<file path="src/rtl/wb_rr_arbiter.sv">
// ---------------------------------------------------------------------------
// wb_rr_arbiter
// Two-master / one-slave Wishbone classic arbiter with round-robin grant.
// A grant is held for the whole cyc assertion of the winning master, so
// bursts and read-modify-write sequences reach the slave atomically.
//
// Ports:
//   clk, rst                    clock, synchronous active-high reset
//   m0_* / m1_*                 master side (adr, dat_w, sel, we, cyc, stb in;
//                               dat_r, ack, err out)
//   s_*                         slave side (adr, dat_w, sel, we, cyc, stb out;
//                               dat_r, ack, err in)
//
// Optional build macro:
//   WB_ARB_TIMEOUT_EN  adds a slave-ack watchdog; after TIMEOUT unacknowledged
//                      strobe cycles the granted master receives a one-cycle
//                      err and the slave strobe/cyc are dropped for that cycle.
// ---------------------------------------------------------------------------
module wb_rr_arbiter #(
    parameter int ADDR_WIDTH = 20,
    parameter int TIMEOUT    = 255
) (
    input  logic                  clk,
    input  logic                  rst,
    input  logic [ADDR_WIDTH-1:0] m0_adr,
    input  logic [31:0]           m0_dat_w,
    input  logic [3:0]            m0_sel,
    input  logic                  m0_we,
    input  logic                  m0_cyc,
    input  logic                  m0_stb,
    output logic [31:0]           m0_dat_r,
    output logic                  m0_ack,
    output logic                  m0_err,
    input  logic [ADDR_WIDTH-1:0] m1_adr,
    input  logic [31:0]           m1_dat_w,
    input  logic [3:0]            m1_sel,
    input  logic                  m1_we,
    input  logic                  m1_cyc,
    input  logic                  m1_stb,
    output logic [31:0]           m1_dat_r,
    output logic                  m1_ack,
    output logic                  m1_err,
    output logic [ADDR_WIDTH-1:0] s_adr,
    output logic [31:0]           s_dat_w,
    output logic [3:0]            s_sel,
    output logic                  s_we,
    output logic                  s_cyc,
    output logic                  s_stb,
    input  logic [31:0]           s_dat_r,
    input  logic                  s_ack,
    input  logic                  s_err
);

    localparam logic [1:0] IDLE = 2'd0;
    localparam logic [1:0] GNT0 = 2'd1;
    localparam logic [1:0] GNT1 = 2'd2;

    logic [1:0] state_reg, state_next;
    logic       last_reg, last_next;

    // Arbitration: a lone requester wins; on a tie the master that did not
    // win last time is chosen. Release happens only when the owner drops cyc.
    always_comb begin
        state_next = state_reg;
        last_next  = last_reg;
        case (state_reg)
            IDLE: begin
                if (m0_cyc && (!m1_cyc || last_reg)) begin
                    state_next = GNT0;
                    last_next  = 1'b0;
                end else if (m1_cyc) begin
                    state_next = GNT1;
                    last_next  = 1'b1;
                end
            end
            GNT0:    if (!m0_cyc) state_next = IDLE;
            GNT1:    if (!m1_cyc) state_next = IDLE;
            default: state_next = IDLE;
        endcase
    end

    always_ff @(posedge clk) begin
        if (rst) begin
            state_reg <= IDLE;
            last_reg  <= 1'b1;
        end else begin
            state_reg <= state_next;
            last_reg  <= last_next;
        end
    end

    // Grants are masked by rst so every output is quiet for the whole time
    // reset is asserted, not only after the reset edge has been taken.
    logic [1:0] gnt;
    assign gnt[0] = (state_reg == GNT0) && !rst;
    assign gnt[1] = (state_reg == GNT1) && !rst;

    logic cyc_raw, stb_raw, timeout_hit;
    assign cyc_raw = (gnt[0] && m0_cyc) || (gnt[1] && m1_cyc);
    assign stb_raw = (gnt[0] && m0_cyc && m0_stb) || (gnt[1] && m1_cyc && m1_stb);

    assign s_adr   = gnt[0] ? m0_adr   : gnt[1] ? m1_adr   : '0;
    assign s_dat_w = gnt[0] ? m0_dat_w : gnt[1] ? m1_dat_w : '0;
    assign s_sel   = gnt[0] ? m0_sel   : gnt[1] ? m1_sel   : '0;
    assign s_we    = gnt[0] ? m0_we    : gnt[1] ? m1_we    : 1'b0;
    assign s_cyc   = cyc_raw && !timeout_hit;
    assign s_stb   = stb_raw && !timeout_hit;

`ifdef WB_ARB_TIMEOUT_EN
    localparam int         CW     = $clog2(TIMEOUT + 1);
    localparam logic [CW-1:0] TO_VAL = CW'(TIMEOUT);

    logic [CW-1:0] cnt_reg, cnt_next;

    // Hit is qualified with the raw cycle so a master that has already let
    // go is never handed a spurious error.
    assign timeout_hit = cyc_raw && (cnt_reg == TO_VAL);

    always_comb begin
        cnt_next = cnt_reg + 1'b1;
        if (timeout_hit || s_ack || s_err || !s_stb || (state_next != state_reg))
            cnt_next = '0;
    end

    always_ff @(posedge clk) begin
        if (rst) cnt_reg <= '0;
        else     cnt_reg <= cnt_next;
    end
`else
    assign timeout_hit = 1'b0;
`endif

    // Per-master return path. Ack/err are gated by s_cyc so a slave response
    // arriving in the same cycle as an abort is swallowed.
    logic [31:0] m_dat_r [2];
    logic [1:0]  m_ack, m_err;

    generate
        for (genvar gi = 0; gi < 2; gi++) begin : g_ret
            assign m_ack[gi]   = gnt[gi] && s_ack && s_cyc;
            assign m_err[gi]   = gnt[gi] && ((s_err && s_cyc) || timeout_hit);
            assign m_dat_r[gi] = gnt[gi] ? s_dat_r : 32'd0;
        end
    endgenerate

    assign m0_ack   = m_ack[0];
    assign m1_ack   = m_ack[1];
    assign m0_err   = m_err[0];
    assign m1_err   = m_err[1];
    assign m0_dat_r = m_dat_r[0];
    assign m1_dat_r = m_dat_r[1];

endmodule

</file>
<file path="config.mk">
export PLATFORM = asap7
export DESIGN_NAME = wb_rr_arbiter
export DESIGN_NICKNAME = d
export VERILOG_FILES = /design/src/rtl/wb_rr_arbiter.sv
export SDC_FILE = /design/constraint.sdc
export NUM_CORES = 1
export LEC_CHECK = 0
export CAP_MARGIN = 20
export CORE_MARGIN = 2
export CORE_UTILIZATION = 40
export CORNER = BC
export DETAILED_ROUTE_END_ITERATION = 8
export DONT_BUFFER_PORTS = 1
export PLACE_DENSITY = 0.66
export SYNTH_ARGS = -nofsm -noshare
export SYNTH_HDL_FRONTEND = slang
export SYNTH_SLANG_ARGS = --single-unit
</file>
<file path="constraint.sdc">
# times in ps, capacitances in fF
create_clock -name clk -period 195 [get_ports clk]
set_input_delay 58.5 -clock clk [delete_from_list [all_inputs] [get_ports clk]]
set_output_delay 58.5 -clock clk [all_outputs]
set_load 0.5 [all_outputs]
</file>
==> results.ini <==
[clocking]
clk_latency_ps=25
cts_tree=done
numClockSinks=3
htreeDepth=1
clock_path_buffers=2
cts_buffers=3
cts-hold-fix-buffers=0
path_clk_slew_ps=7
cts_root_buffer=BUFx2

[detailed_routing]
drcViolationCount=0
vias_per_cell=9.14
routedWlPerCell_um=5.29
drt_iter0_drc=63
drtPass1Iterations=2
wirelength_mm=1.13
via_count=1956
ant_nets=0

[power_and_ir_drop]
pwr_density_cell_nw_per_um2=6790
power.switching_w=0.0000485
power_frac_clock_pct=26.0
ir_drop_uv=981
switching_share_pct=32.2
p_int_w=0.000102
seq_power_share_pct=18.4
total_power_w=0.000151
combPwrFrac_pct=55.6
cellLeakagePower_nw=17.6

[flow_run]
maxCapViolations=0

[setup_path]
reg2reg_depth=4
critPathCapture=m1_dat_r[15]
cp_data_required_time_ps=137
worstPathArrival_ps=155
path_max_fanout=41
timing.rr.start=state_reg[1]
startpoint_type=flip-flop
critPathLaunch=state_reg[1]
critPathKind=reg -> out
end_kind=output pin
r2r_slack_ps=74
r2r_end=last_reg

[timing]
fin_skew_ps=0.892
finalHoldViolCount=0
worst_slew_pin_slew_ps=33.5
setup_violations=126
drv_slew=0
setup_ws_ps=-18.1
rsz0062_at_grt=true
fmax_mhz=4690
maxSlewHeadroom_pct=89.5
min_period_ps=213
post-route-period-util_pct=109

[yosys]
synth_ff_type=DFFHQNx1
ys_ff_latch=3
synth.area.top_cells=AO22x2 (41%), AND2x2 (25%), AND2x4 (7.3%), BUFx6f (5.1%), DFFHQNx1 (4.4%)
yosys.cell_count.top_type=AND2x2
yosysSeqAreaShare_pct=4.39
synth_top_area_cell=AO22x2
yosysTopAreaCellShare_pct=41.0
synthCells=167
yosys_warnings=1
synth_area_um2=19.9
syn_avg_cell_area_um2=0.119
async_reset_ff_share_pct=0
syn_nets=321
synth_cell_types=21
synthTopCellsByCount=AND2x2 (58), AO22x2 (56), AND2x4 (10)

[final_layout]
n_antenna_cell=0
syn2layout_area_growth_pct=11.5
utilization_pct=47.2
finalNetCount=319
layout-drive-gt1-share_pct=93.3
largest_reg_flops=2
final_area_um2=22.2

[global_route]
grtUsagem3_pct=15.4
grtUsagem2_pct=11.4
grt_use_m4_pct=15.3
grtUsageTotal_pct=10.2
grt_pass1_vias=1962
top_usage_layer=M3
grt_overflow=0
grt_max_degree=42
grt_pass1_wl_mm=1.51

[placed_design]
placed_area_um2=20.7
dp_hpwl_mm=1.03
portBuffers=0
gp_congestion=0.670

[floorplanning]
die_y_um=11.1
dieArea_um2=122
initial_core_util_pct=42.4
pin_count=281
rows=25
chipWidth_um=11.1
core_um2=47.0

[min_path]
worstHoldPathType=in -> reg

[status]
violations=setup timing
status=complete, but fails checks

## cells in the final DEF (no fill, tap or decap), drive strengths merged, types with 2 or more instances in the layout
master / n
OA21: 2
BUF: 16
AO21: 2
INV: 4
DFFHQN: 3
AND3: 6
AND2: 68
AO22: 57
AND4: 2
## routing by layer
metal	share of wire, %	wire [µm]	up-vias
M3	33	372	353
M5	20	232	0
M7	0	0	-
M2	19	218	822
M4	27	308	177
M6	0	0	0
M1	-	-	604
## kinds of logic (layout without fill, tap and decap cells)
kind of cell / count (synthesis) / count (layout) / synth area share (%)
AOI/OAI and AO/OA: 63 / 63 / 45.0
and+or+nand+nor: 78 / 78 / 37.7
DFF: 3 / 3 / 4.39
buffers and inverters: 23 / 20 / 12.9
## worst max-delay path, cell delays in order (launching register included)
cell	delay, ps
DFFHQNx1	46
INVx3	10
AND3x4	26
BUFx12f	19
AND2x2	20
## power by group through the flow
stage / Combinational (W) / Clock [W] / Sequential (W)
after floorplan: 0.0000693 / 0 / 0.0000283
after global placement: 0.0000758 / 0 / 0.0000279
after detailed placement: 0.0000770 / 0 / 0.0000280
after CTS: 0.0000849 / 0.0000390 / 0.0000277
after global routing: 0.0000878 / 0.0000412 / 0.0000278
final: 0.0000839 / 0.0000392 / 0.0000277
## through the flow
step	setup TNS (ps)	hold WS, ps	setup slack, ps	instances
floorplan	0	42.9	0.109	167
global placement	-260	43.9	-5.99	206
detailed placement	-281	45.6	-6.61	206
CTS	-1746	28.2	-17.4	214
global route	-2472	27.5	-23.6	214
finish	-1871	27.9	-18.1	214
## layout make-up
| type | instances | area, µm² |
|---|---|---|
| sequential | 3 | 0.875 |
| timing repair buffer | 12 | 2.62 |
| tap | 50 | 1.46 |
| inverter | 4 | 0.248 |
| clock buffer | 4 | 0.292 |
| multi-input combinational | 141 | 16.7 |
| fill | 209 | 24.8 |
## worst min-delay path by stage
stage / startpoint / endpoint / slack, ps / cells after the start
after floorplan: last_reg / state_reg[0] / 43 / 1
after global placement: last_reg / state_reg[0] / 44 / 1
after detailed placement: last_reg / state_reg[0] / 46 / 1
after CTS: rst / state_reg[0] / 28 / 1
after global routing: rst / state_reg[0] / 28 / 1
final: rst / state_reg[0] / 28 / 1
## repair_timing
item,CTS,global route
resized for setup,8,0
gates cloned,3,0
pin swaps,4,24
setup buffers,1,1
setup endpoints to repair,123,126
No activity file was read; power rests on OpenSTA's default activity.
